$ cat src/rtl/pwm_cfg_arbiter.sv
// PWM config bank with round-robin SPI/AUX write port and period-aligned commit.
// PWM_CFG_IMMEDIATE_EN: bypass shadow stage, writes land on active regs at once.
module pwm_cfg_arbiter #(
  parameter int ADDR_W     = 7,
  parameter int DATA_W     = 8,
  parameter int TMO_W      = 16,
  parameter int TMO_CYCLES = 1000
) (
  input  logic              clk,
  input  logic              rst_n,
  input  logic              spi_wr_valid,
  input  logic [ADDR_W-1:0] spi_wr_addr,
  input  logic [DATA_W-1:0] spi_wr_data,
  output logic              spi_wr_ready,
  input  logic              aux_wr_valid,
  input  logic [ADDR_W-1:0] aux_wr_addr,
  input  logic [DATA_W-1:0] aux_wr_data,
  output logic              aux_wr_ready,
  input  logic              period_end,
  output logic [DATA_W-1:0] en_reg_out_7_0,
  output logic [DATA_W-1:0] en_reg_out_15_8,
  output logic [DATA_W-1:0] en_reg_pwm_7_0,
  output logic [DATA_W-1:0] en_reg_pwm_15_8,
  output logic [DATA_W-1:0] pwm_duty_cycle,
  output logic              cfg_pending,
  output logic [3:0]        wr_err_cnt
);

  localparam int NREG = 5;

  typedef enum logic [1:0] {
    IDLE    = 2'd0,
    GNT_SPI = 2'd1,
    GNT_AUX = 2'd2
  } state_e;

  state_e state_q;
  logic   spi_rdy_q;
  logic   aux_rdy_q;
  logic   last_aux_q;

  always_ff @(posedge clk or negedge rst_n) begin
    if (!rst_n) begin
      state_q    <= IDLE;
      spi_rdy_q  <= 1'b0;
      aux_rdy_q  <= 1'b0;
      last_aux_q <= 1'b1;
    end else begin
      spi_rdy_q <= 1'b0;
      aux_rdy_q <= 1'b0;
      unique case (state_q)
        IDLE: begin
          if (spi_wr_valid && (!aux_wr_valid || last_aux_q)) begin
            state_q    <= GNT_SPI;
            spi_rdy_q  <= 1'b1;
            last_aux_q <= 1'b0;
          end else if (aux_wr_valid) begin
            state_q    <= GNT_AUX;
            aux_rdy_q  <= 1'b1;
            last_aux_q <= 1'b1;
          end
        end
        default: state_q <= IDLE;
      endcase
    end
  end

  assign spi_wr_ready = spi_rdy_q;
  assign aux_wr_ready = aux_rdy_q;

  logic              wr_fire;
  logic              addr_ok;
  logic [ADDR_W-1:0] wr_addr;
  logic [DATA_W-1:0] wr_data;
  logic [NREG-1:0]   wr_sel;
  logic [3:0]        err_q;
  logic [3:0]        err_d;

  always_comb begin
    wr_fire = (spi_rdy_q & spi_wr_valid) | (aux_rdy_q & aux_wr_valid);
    wr_addr = spi_rdy_q ? spi_wr_addr : aux_wr_addr;
    wr_data = spi_rdy_q ? spi_wr_data : aux_wr_data;
    addr_ok = wr_addr < ADDR_W'(NREG);
    for (int i = 0; i < NREG; i++) begin
      wr_sel[i] = wr_fire && (wr_addr == ADDR_W'(i));
    end
    err_d = err_q;
    if (wr_fire && !addr_ok && err_q != 4'hF) begin
      err_d = err_q + 4'd1;
    end
  end

  logic [NREG-1:0][DATA_W-1:0] act_q;
  logic [NREG-1:0][DATA_W-1:0] act_d;

`ifdef PWM_CFG_IMMEDIATE_EN
  logic unused_pe;
  localparam int unused_tmo = TMO_CYCLES + TMO_W;

  assign unused_pe   = period_end;
  assign cfg_pending = 1'b0;

  always_comb begin
    act_d = act_q;
    for (int i = 0; i < NREG; i++) begin
      if (wr_sel[i]) act_d[i] = wr_data;
    end
  end
`else
  logic [NREG-1:0][DATA_W-1:0] shd_q;
  logic [NREG-1:0][DATA_W-1:0] shd_d;
  logic [NREG-1:0]             dirty_q;
  logic [NREG-1:0]             dirty_d;
  logic [TMO_W-1:0]            tmo_q;
  logic [TMO_W-1:0]            tmo_d;
  logic                        tmo_fire;
  logic                        commit;

  assign cfg_pending = |dirty_q;

  // commit reads shadow before this edge's write lands
  always_comb begin
    tmo_fire = 1'b0;
    if (TMO_CYCLES != 0) begin
      tmo_fire = cfg_pending && (tmo_q == TMO_W'(TMO_CYCLES - 1));
    end
    commit = period_end | tmo_fire;
    tmo_d  = '0;
    if (TMO_CYCLES != 0 && cfg_pending && !commit) begin
      tmo_d = tmo_q + TMO_W'(1);
    end
    act_d   = act_q;
    shd_d   = shd_q;
    dirty_d = dirty_q;
    for (int i = 0; i < NREG; i++) begin
      if (commit && dirty_q[i]) begin
        act_d[i]   = shd_q[i];
        dirty_d[i] = 1'b0;
      end
      if (wr_sel[i]) begin
        shd_d[i]   = wr_data;
        dirty_d[i] = 1'b1;
      end
    end
  end

  always_ff @(posedge clk or negedge rst_n) begin
    if (!rst_n) begin
      shd_q   <= '0;
      dirty_q <= '0;
      tmo_q   <= '0;
    end else begin
      shd_q   <= shd_d;
      dirty_q <= dirty_d;
      tmo_q   <= tmo_d;
    end
  end
`endif

  always_ff @(posedge clk or negedge rst_n) begin
    if (!rst_n) begin
      act_q <= '0;
      err_q <= '0;
    end else begin
      act_q <= act_d;
      err_q <= err_d;
    end
  end

  assign en_reg_out_7_0  = act_q[0];
  assign en_reg_out_15_8 = act_q[1];
  assign en_reg_pwm_7_0  = act_q[2];
  assign en_reg_pwm_15_8 = act_q[3];
  assign pwm_duty_cycle  = act_q[4];
  assign wr_err_cnt      = err_q;

endmodule

$ cat config.mk
export PLATFORM = ihp-sg13g2
export DESIGN_NAME = pwm_cfg_arbiter
export DESIGN_NICKNAME = d
export VERILOG_FILES = /design/src/rtl/pwm_cfg_arbiter.sv
export SDC_FILE = /design/constraint.sdc
export NUM_CORES = 1
export LEC_CHECK = 0
export BUFFER_PORTS_ARGS = -buffer_cell sg13g2_buf_2
export CAP_MARGIN = 20
export CORE_MARGIN = 24
export CORE_UTILIZATION = 50
export CTS_BUF_LIST = sg13g2_buf_4 sg13g2_buf_8 sg13g2_buf_16
export CTS_CLUSTER_DIAMETER = 150
export DETAILED_ROUTE_END_ITERATION = 10
export PLACE_DENSITY = 0.74
export SETUP_SLACK_MARGIN = 0.1
export SYNTH_ARGS = -nofsm -noshare
export SYNTH_HDL_FRONTEND = slang
export SYNTH_SLANG_ARGS = --single-unit
$ cat constraint.sdc
create_clock -name clk -period 1.9 [get_ports clk]
set_input_delay 0.095 -clock clk [delete_from_list [all_inputs] [get_ports clk]]
set_output_delay 0.095 -clock clk [all_outputs]
set_load 0.02 [all_outputs]
Word level (Yosys, flattened, before mapping)
Index checks and enable logic that the tools add are counted.
{ "classes": {"order_cmp": 1, "eq_ne": 7, "add_sub_neg": 2, "bitwise_logic": 4, "n_mux": 23, "n_reduce_logical": 29} }
{ "ops": {"columns": ["cell", "count"], "rows": [
  ["1-bit two-way mux", 17],
  ["16-bit by 1-bit adder with 16-bit output, second input constant", 1],
  ["16-bit by 10-bit equality test with 1-bit output, second input constant", 1],
  ["16-bit two-way mux", 1],
  ["1-bit logical AND", 15],
  ["7-bit by 2-bit equality test with 1-bit output, second input constant", 2],
  ["2-bit nonzero test", 6],
  ["8-bit two-way mux", 1],
  ["7-bit by 1-bit equality test with 1-bit output, second input constant", 1],
  ["7-bit by 3-bit equality test with 1-bit output, second input constant", 1],
  ["7-bit logical NOT", 1],
  ["7-bit by 3-bit less-than comparator with 1-bit output, second input constant", 1],
  ["7-bit two-way mux", 1],
  ["2-bit two-way mux", 3],
  ["5-bit OR reduction", 1],
  ["4-bit by 1-bit adder with 4-bit output, second input constant", 1],
  ["4-bit inequality test, second input constant", 1],
  ["1-bit logical NOT", 3],
  ["3-bit inequality test, second input constant", 1],
  ["1-bit bitwise AND", 2],
  ["2-bit logical NOT", 1],
  ["1-bit OR", 2],
  ["2-bit AND reduction", 1],
  ["1-bit logical OR", 1]
]} }
{ "totals": {"output_inout_bits": 47, "word_cells": 87, "regBits": 110} }

Longest topological paths before layout
Gate-level depths: netlist of run 1.
{ "logic_depth": {"word_depth": 6, "mapped_depth": 7} }

Worst setup path after synthesis of run 1
Ideal clock, no wire load.
{ "synth_timing": {"kind": "flip-flop to flip-flop", "start": "register tmo_q[0]", "end": "register act_q, in the netlist en_reg_pwm_15_8[0]", "slack_ns": 0.700, "path_stages_with_launch": 8, "t_arrival_ns": 1.081, "path_buffers": 2, "setup_ns": 0.119, "synth_period_minus_slack_ns": 1.200, "cell_sequence": "dfrbpq_1 and3_1 buf_4 nand4_1 o21ai_1 buf_8 nand2_2 mux2_1"} }
{ "synth_between": {"elab_chain_cells": 4} }
{ "synth_rtl": {"columns": ["item", "line_no", "rtl"], "rows": [
  ["start: declaration", "114", "logic [TMO_W-1:0] tmo_q;"],
  ["start signal: assignment", "155", "tmo_q <= tmo_d;"],
  ["16-bit by 10-bit equality test with 1-bit output", "125", "tmo_fire = cfg_pending && (tmo_q == TMO_W'(TMO_CYCLES - 1));"],
  ["1-bit logical AND", "125", null],
  ["1-bit OR", "127", "commit = period_end | tmo_fire;"],
  ["1-bit logical AND", "136", "if (commit && dirty_q[i]) begin"],
  ["end signal: assignment", "165", "act_q <= act_d;"],
  ["end: declaration", "93", "logic [NREG-1:0][DATA_W-1:0] act_q;"]
]} }
Every way passes these cells.
A chain may end at the register's enable or synchronous reset.

Worst setup path in the final report of run 1
{ "layout_timing": {"start": "register tmo_q[0]", "end": "register act_q, in the netlist en_reg_out_15_8[4]"} }
Same word-level chain as after synthesis.

==> results of run 1 <==
[per-layer routing]
metal | vias to the layer above | global-route usage, % | wire length [um]
Metal2 | 1255 | 14.8 | 7130
Metal4 | 0 | 0 | 105
Metal5 | - | 0 | 0
Metal1 | 1494 | - | -
Metal3 | 27 | 10.8 | 6800
[kinds of logic (layout without fill, tap and decap cells)]
kind of cell,after synthesis,count (layout),share of synthesized area [%]
DFF,110,110,64.9
AOI/OAI and AO/OA,20,20,2.31
muxes,92,92,20.1
xor gates and xnor gates,15,15,2.62
and+or+nand+nor,72,72,7.93
buffers and inverters,23,148,2.18
[how the worst max path moves through the flow]
stage / endpoint / slack (ns)
final: en_reg_out_15_8[4] / 0.33
after global routing: en_reg_pwm_15_8[1] / 0.19
after CTS: en_reg_out_15_8[4] / 0.24
after detailed placement: en_reg_out_15_8[6] / 0.32
after global placement: en_reg_pwm_15_8[5] / 0.37
after floorplan: en_reg_pwm_15_8[0] / 0.70
[report_power, final]
group / switching (mW) / total, mW / internal, mW
clock: 0.610 / 1.90 / 1.29
combinational: 0.224 / 0.435 / 0.211
sequential: 0.0812 / 3.45 / 3.37
[final cells by class]
class | count | area share, %
Clock inverter | 2 | 0.109
Inverter | 12 | 0.651
Timing Repair Buffer | 117 | 10.8
Multi-Input combinational cell | 199 | 27.3
Clock buffer | 17 | 7.38
Sequential cell | 110 | 53.7
[metrics by stage]
stage / power (mW) / worst slack (ns) / util [%] / instances
4_1_cts: 5.82 / 0.240 / 62.5 / 457
6_report: 5.79 / 0.326 / 62.5 / 457
5_1_grt: 5.96 / 0.192 / 62.5 / 457
3_3_place_gp: 3.89 / 0.374 / 56.9 / 429
3_5_place_dp: 3.91 / 0.320 / 56.9 / 429
2_1_floorplan: 3.72 / 0.700 / - / 332
[placed cells by master, fill, tap and decap left out, types with 2 or more instances in the layout]
cell	netlist	routed
nand2_2	5	5
nand4_1	3	3
or2_1	2	2
dfrbpq_1	110	110
buf_2	7	84
and4_1	2	2
inv_1	12	14
and3_1	3	3
buf_16	0	16
xnor2_1	4	4
o21ai_1	10	10
nand2b_1	4	4
a22oi_1	4	4
nor3_1	3	3
buf_1	2	24
dlygate4sd3_1	0	9
nand2_1	12	12
nand3_1	6	6
and2_1	3	3
nor2_1	22	22
nor4_1	2	2
a21oi_1	5	5
xor2_1	11	11
mux2_1	92	92
[critical path: cells and delay by family, from the launching register on]
kind / cells / cell delay [ns]
AO/OA/AOI/OAI: 1 / 0.28
buffers and inverters: 1 / 0.24
flip-flops: 1 / 0.21
multiplexers: 1 / 0.18
AND/OR/NAND/NOR: 3 / 0.54
[what timing repair did]
| action | in CTS | in global routing |
|---|---|---|
| setup endpoints to repair | 0 | 13 |
| hold buffers | 9 | 0 |
| resized for setup | 0 | 1 |
| endpoints found under the hold margin | 11 | 0 |
[sequential cells by signal (all words and copies together), names as in the netlist]
signal           count
aux_wr_ready         1
state_q              2
last_aux_q           1
en_reg_out_7_0       8
en_reg_pwm_15_8      8
wr_err_cnt           4
shd_q               40
en_reg_out_15_8      8
tmo_q               16
en_reg_pwm_7_0       8
spi_wr_ready         1
pwm_duty_cycle       8
dirty_q              5
==> results.yml, run 1 <==
status:
  status: "complete, but fails checks"
  violations: "fanout limit"
sta:
  rsz0062_at_grt: "false"
  fin_setup_tns_ns: 0
  post-route-min-period_ns: 1.57
  slew_headroom_pct: 87.0
  whs_ns: 0.0236
  drv_fanout: 1
  hold_violations: 0
  slew_violations: 0
  timing.fmax_mhz: 635
  worst_slew_pin_slew_ns: 0.325
  period_share_pct: 82.9
  skew_ns: 0.0170
  setup_viol: 0
critical_path:
  cp_max_fo: 8
  reg2reg_slack_ns: 0.33
  critPathLaunchType: "flip-flop"
  crit_path_start: "tmo_q[0]"
  worstPathArrival_ns: 1.91
  slowest_delay_ns: 0.28
  path_cells: "and3_1 -> nand4_1 -> o21ai_1 -> buf_2 -> nand2_2 -> mux2_1"
  reg2reg_depth: 6
  endpoint_kind: "flip-flop"
  reg2reg_to: "en_reg_out_15_8[4]"
  critical_path.slowest_cell: "o21ai_1"
  r2r_start: "tmo_q[0]"
  critical_path_required_ns: 2.23
  crit_type: "flip-flop to flip-flop"
cts:
  cts.sinks: 110
  cts_max_path_buffers: 2
  cts-root-buf: "buf_4"
  clk_latency_ns: 0.46
  cts_tree: "built"
  cts_inserted_buffers: 17
  cts_setup_buffers: 0
  ctsHtreeMaxLevel: 4
  clkSlewWorstSetupHoldPaths_ns: 0.04
global_route:
  grt_pass1_wl_um: 21700
  grt.total_usage_pct: 6.29
  grt_pass1_vias: 3019
  grt_overflow: 0
  grt_max_degree: 17
  antenna_found_initial: 0
synthesis:
  ys_ff_latch: 110
  synthesis.area_sq_um: 8310
  yosys-top-cells-area: "dfrbpq_1 65%, mux2_1 20%, nor2_1 1.9%"
  synth.distinct_cells: 30
  synth.avg_cell_area_sq_um: 25.0
  synth_top_cell_area_share_pct: 64.9
  ys.warnings.count: 1
  synth_nets: 367
  synthFlopType: "dfrbpq_1"
  ys_seq_area_share_pct: 64.9
  netlist_top_cells_count: "110 x dfrbpq_1, 92 x mux2_1, 22 x nor2_1"
  post-synth-top-area-cell: "dfrbpq_1"
  yosysMostFrequentCell: "dfrbpq_1"
  synthCells: 332
die:
  core_sq_um: 16000
  io_pins: 82
  rows: 33
  die_area_sq_um: 31300
  start_util_pct: 51.8
  die_h_um: 177
  tapcell.inserted: 0
  die_w_um: 177
cells_and_area:
  finalNetCount: 492
  multi_input_area_sq_um: 2740
  n_antenna_cell: 0
  drive_gt1_share_pct: 23.6
  design_area_sq_um: 10000
  syn_to_final_growth_pct: 20.7
  nFillCells: 741
  final-seq-area_sq_um: 5390
detailed_routing:
  ant_nets: 0
  routed_wl_um: 14000
  vias: 2776
  drc: 0
  vias_per_cell: 6.07
  drt_iter0_markers: 113
  wl_per_cell_um: 30.7
  first_pass_iters: 4
worst_hold_path:
  hp-class: "input port to flip-flop"
  min_from: "spi_wr_addr[0]"
  whs_path_depth: 5
  whs_endpoint: "shd_q[24]"
placement:
  post-dp-hpwl_um: 10800
  gp_congestion: 0.596
  placed_area_sq_um: 9130
  place.port_buffers: 81
power_and_ir_drop:
  p_leak_nw: 454
  powerDensity_nw_per_um2: 577
  vdd_drop_max_mv: 9.71
job:
  max_cap_viol_count: 0
Note: power is estimated with default switching activity, not from simulation.
==> inputs of run 2 (changes only) <==
==> constraint.sdc (replaced) <==
create_clock -name clk -period 1.64 [get_ports clk]
set_input_delay 0.082 -clock clk [delete_from_list [all_inputs] [get_ports clk]]
set_output_delay 0.082 -clock clk [all_outputs]
set_load 0.02 [all_outputs]
==> results.yml, run 2 (same netlist as run 1, synthesis figures left out) <==
detailed_routing:
  vias: 2771
  drc: 0
  ant_nets: 0
  drt_iter0_markers: 100
  first_pass_iters: 4
  routed_wl_um: 14200
  wl_per_cell_um: 30.5
  vias_per_cell: 5.96
cts:
  cts_max_path_buffers: 2
  cts_inserted_buffers: 17
  clk_latency_ns: 0.46
  cts-root-buf: "buf_4"
  ctsHtreeMaxLevel: 4
  cts.sinks: 110
  cts_tree: "built"
  clkSlewWorstSetupHoldPaths_ns: 0.04
critical_path:
  critical_path_required_ns: 1.98
  path_delay_family: "simple AND/OR/NAND/NOR gates"
  critPathLaunchType: "flip-flop"
  cp_num_buf_inv: 1
  crit_type: "flip-flop to flip-flop"
  path_cells: "and4_1 -> nand4_1 -> o21ai_1 -> buf_1 -> nand2_2 -> mux2_1"
  worstPathArrival_ns: 1.80
  critical_path.slowest_cell: "buf_1"
  reg2reg_to: "en_reg_pwm_7_0[6]"
  r2r_start: "tmo_q[6]"
  cp_max_fo: 8
  slowest_delay_ns: 0.25
  reg2reg_depth: 6
  endpoint_kind: "flip-flop"
  reg2reg_slack_ns: 0.18
die:
  die_h_um: 177
  rows: 33
  die_area_sq_um: 31300
  tapcell.inserted: 0
  die_w_um: 177
  core_sq_um: 16000
  start_util_pct: 51.8
  io_pins: 82
cells_and_area:
  regMostFlops: "shd_q"
  final-seq-area_sq_um: 5390
  largestRegisters: "shd_q (40), tmo_q (16)"
  final_common_cell: "dfrbpq_1"
  final_cell_mix: "109 x dfrbpq_1, 92 x mux2_1, 84 x buf_2"
  largest_register_ffs: 40
  drive_gt1_share_pct: 24.5
  nFillCells: 719
  multi_input_area_sq_um: 2740
  n_antenna_cell: 0
  syn_to_final_growth_pct: 22.4
  finalNonFillerCells: 465
  finalNetCount: 500
global_route:
  grt.total_usage_pct: 6.33
  grt_pass1_vias: 3053
  grt_overflow: 0
  grt_max_degree: 17
  grt_pass1_wl_um: 21700
  antenna_found_initial: 0
sta:
  timing.fmax_mhz: 684
  post-route-min-period_ns: 1.46
  worst_slew_pin_slew_ns: 0.331
  fin_setup_tns_ns: 0
  slew_violations: 0
  setup_viol: 0
  rsz0062_at_grt: "true"
  drv_fanout: 1
  slew_headroom_pct: 86.8
  hold_violations: 0
  skew_ns: 0.0149
  period_share_pct: 89.2
worst_hold_path:
  min_from: "aux_wr_addr[0]"
  whs_endpoint: "shd_q[29]"
  hp-class: "input port to flip-flop"
  whs_path_depth: 5
power_and_ir_drop:
  intPower_mw: 5.64
  vdd_drop_max_mv: 5.74
  p_leak_nw: 451
  pwr-share-comb_pct: 7.4
  seqPwrFrac_pct: 59.6
  p_sw_mw: 1.07
  powerDensity_nw_per_um2: 660
  switching_share_pct: 15.9
  power.share.clock_pct: 32.9
placement:
  gp_congestion: 0.586
  dpl.cell_count: 431
  place.port_buffers: 81
  post-dp-hpwl_um: 10800
job:
  max_cap_viol_count: 0
status:
  status: "complete, but fails checks"
  violations: "fanout limit"
[run 2: changes by cell type in the layout (fill, tap and decap cells not counted), sizes merged]
cell / change
buf: +6
dlygate4sd3: +2
[run 2: area by class of cell]
cell class / instances / share of cell area (%)
clock inverters: 2 / 0.107
repair buffers: 125 / 12.0
clock buffers: 17 / 7.28
inverters: 12 / 0.642
multi-input cells: 199 / 26.9
flip-flops and latches: 110 / 53.0
[run 2: worst max-delay path by stage]
stage / startpoint / endpoint / slack (ns) / cells past startpoint
after detailed placement: tmo_q[0] / en_reg_out_15_8[4] / 0.17 / 6
after global routing: spi_wr_ready / dirty_q[3] / 0.04 / 6
final: tmo_q[6] / en_reg_pwm_7_0[6] / 0.18 / 6
after floorplan: tmo_q[0] / en_reg_pwm_15_8[0] / 0.44 / 7
after CTS: spi_wr_ready / dirty_q[3] / 0.15 / 6
after global placement: tmo_q[0] / en_reg_out_15_8[1] / 0.21 / 6
[run 2: tightest hold or removal path: stages]
cell and delay [ns]:
buf_2 0.06, nand2b_1 0.05, o21ai_1 0.06, nand2b_1 0.08, mux2_1 0.11
[run 2: power groups by stage]
stage	Clock (mW)	Combinational (mW)	Sequential, mW
after floorplan	0	0.254	4.05
after global placement	0	0.474	4.04
after detailed placement	0	0.484	4.05
after CTS	2.25	0.504	4.00
after global routing	2.34	0.550	4.02
final	2.21	0.498	4.00
[run 2: metrics by stage]
step           power (mW)  cell area [sq um]  util, %  hold slack (ns)  setup WS [ns]
2_1_floorplan        4.30               8310        -            0.158          0.440
3_3_place_gp         4.52               9150     57.0            0.247          0.210
3_5_place_dp         4.53               9150     57.0            0.250          0.167
4_1_cts              6.75              10100     62.8          0.00285          0.145
5_1_grt              6.91              10200     63.4           0.0142         0.0361
6_report             6.71              10200     63.4           0.0350          0.178
[run 2: what timing repair did]
action | CTS | global route
endpoints found under the setup margin | 0 | 31
setup buffers | 0 | 4
hold buffers | 11 | 0
gates resized for setup | 0 | 1
hold endpoints to repair | 18 | 0
[run 2: metal layers]
| layer | wire length (um) | up-vias | track usage, % | part of all wire, % |
|---|---|---|---|---|
| Metal5 | 0 | - | 0 | 0 |
| Metal4 | 30 | 0 | 0 | 0.21 |
| Metal3 | 6780 | 12 | 10.7 | 48 |
| Metal2 | 7370 | 1248 | 15.1 | 52 |
| Metal1 | - | 1511 | - | - |
==> inputs of run 3 (changes only) <==
==> constraint.sdc (replaced) <==
create_clock -name clk -period 1.6 [get_ports clk]
set_input_delay 0 -clock clk [delete_from_list [all_inputs] [get_ports clk]]
set_output_delay 0 -clock clk [all_outputs]
set_load 0.02 [all_outputs]
==> results.yml, run 3 (same netlist as run 1, synthesis figures left out) <==
status:
  status: "complete, but fails checks"
  violations: "fanout limit"
placement:
  place.port_buffers: 81
  post-dp-hpwl_um: 11000
  dpl.cell_count: 432
  placed_area_sq_um: 9160
  gp_congestion: 0.578
sta:
  fin_setup_tns_ns: 0
  drv_fanout: 1
  worst_slew_pin_slew_ns: 0.333
  skew_ns: 0.00719
  rsz0062_at_grt: "false"
  setup_viol: 0
  slew_headroom_pct: 86.7
  timing.fmax_mhz: 702
  slew_violations: 0
  post-route-min-period_ns: 1.42
  hold_violations: 0
  period_share_pct: 89.0
critical_path:
  worstPathArrival_ns: 1.77
  crit_path_start: "spi_wr_ready"
  critPathLaunchType: "flip-flop"
  critical_path_required_ns: 1.94
  crit_type: "flip-flop to flip-flop"
  endpoint_kind: "flip-flop"
  cp_max_fo: 8
  r2r_start: "spi_wr_ready"
cells_and_area:
  design_area_sq_um: 10400
  largestRegisters: "shd_q (40), tmo_q (16)"
  final-seq-area_sq_um: 5390
  nFillCells: 697
  finalNonFillerCells: 481
  largest_register_ffs: 40
  final_cell_mix: "109 x dfrbpq_1, 92 x mux2_1, 83 x buf_2"
  syn_to_final_growth_pct: 25.2
  finalNetCount: 516
  regMostFlops: "shd_q"
  multi_input_area_sq_um: 2750
  drive_gt1_share_pct: 24.1
  final_common_cell: "dfrbpq_1"
  n_antenna_cell: 0
worst_hold_path:
  hp-class: "input port to flip-flop"
  min_from: "aux_wr_data[2]"
die:
  die_h_um: 177
  core_sq_um: 16000
  start_util_pct: 51.8
  rows: 33
  die_area_sq_um: 31300
  tapcell.inserted: 0
  io_pins: 82
  die_w_um: 177
global_route:
  antenna_found_initial: 0
  grt_pass1_vias: 3137
  grt_overflow: 0
  grt.total_usage_pct: 6.54
  grt_max_degree: 17
  grt_pass1_wl_um: 22500
detailed_routing:
  vias: 2893
  routed_wl_um: 14800
  vias_per_cell: 6.01
  drt_iter0_markers: 101
  ant_nets: 0
  first_pass_iters: 4
  wl_per_cell_um: 30.7
  drc: 0
cts:
  clkSlewWorstSetupHoldPaths_ns: 0.04
  ctsHtreeMaxLevel: 4
  cts_inserted_buffers: 17
  cts_max_path_buffers: 2
  cts.sinks: 110
  cts_tree: "built"
  clk_latency_ns: 0.46
  cts-root-buf: "buf_4"
power_and_ir_drop:
  vdd_drop_max_mv: 5.93
  powerDensity_nw_per_um2: 665
  p_leak_nw: 443
job:
  max_cap_viol_count: 0
[run 3: worst paths after layout]
path,to,slack [ns],cells past startpoint
worst max-delay path,shd_q[25],0.18,4
worst min-delay path,shd_q[26],0.02,3
worst max register to register,shd_q[25],0.18,4
worst min register to register,tmo_q[0],0.31,1
max in group asynchronous,shd_q[14],0.91,4
min in group asynchronous,shd_q[35],0.14,2
[run 3: critical path, stage by stage, from the launching register on]
cell and delay (ns):
dfrbpq_2 0.25, buf_1 0.21, mux2_1 0.21, dlygate4sd3_1 0.49, mux2_1 0.15
[run 3: where the power goes]
group / switching (mW) / internal (mW)
registers: 0.104 / 4.00
clock network: 0.735 / 1.53
logic: 0.274 / 0.273
[run 3: cell type report]
class	count	share of cell area, %
Clock buffer	17	7.12
Clock inverter	2	0.105
Inverter	12	0.628
Multi-Input combinational cell	199	26.4
Sequential cell	110	51.8
Timing Repair Buffer	141	13.9
[run 3: metrics by stage]
step	setup WS [ns]	util [%]	hold slack [ns]	power [mW]
after global placement	0.173	57.1	0.166	4.63
after detailed placement	0.128	57.1	0.170	4.65
final	0.176	64.8	0.0172	6.92
after CTS	0.118	63.9	0.000562	6.95
after global routing	0.0723	64.8	-0.0295	7.12
after floorplan	0.400	-	0.0764	4.41
[run 3: routing by layer]
layer | vias to the layer above | wire length, um | GRT usage [%]
Metal5 | - | 29 | 0
Metal4 | 2 | 110 | 0
Metal3 | 29 | 6870 | 10.8
Metal2 | 1321 | 7770 | 15.9
Metal1 | 1541 | - | -
[run 3: what timing repair did]
item                       CTS  global route
setup endpoints to repair    0            55
gates resized for setup      0             3
hold buffers                21             1
hold endpoints to repair    52             1
setup buffers                0             8
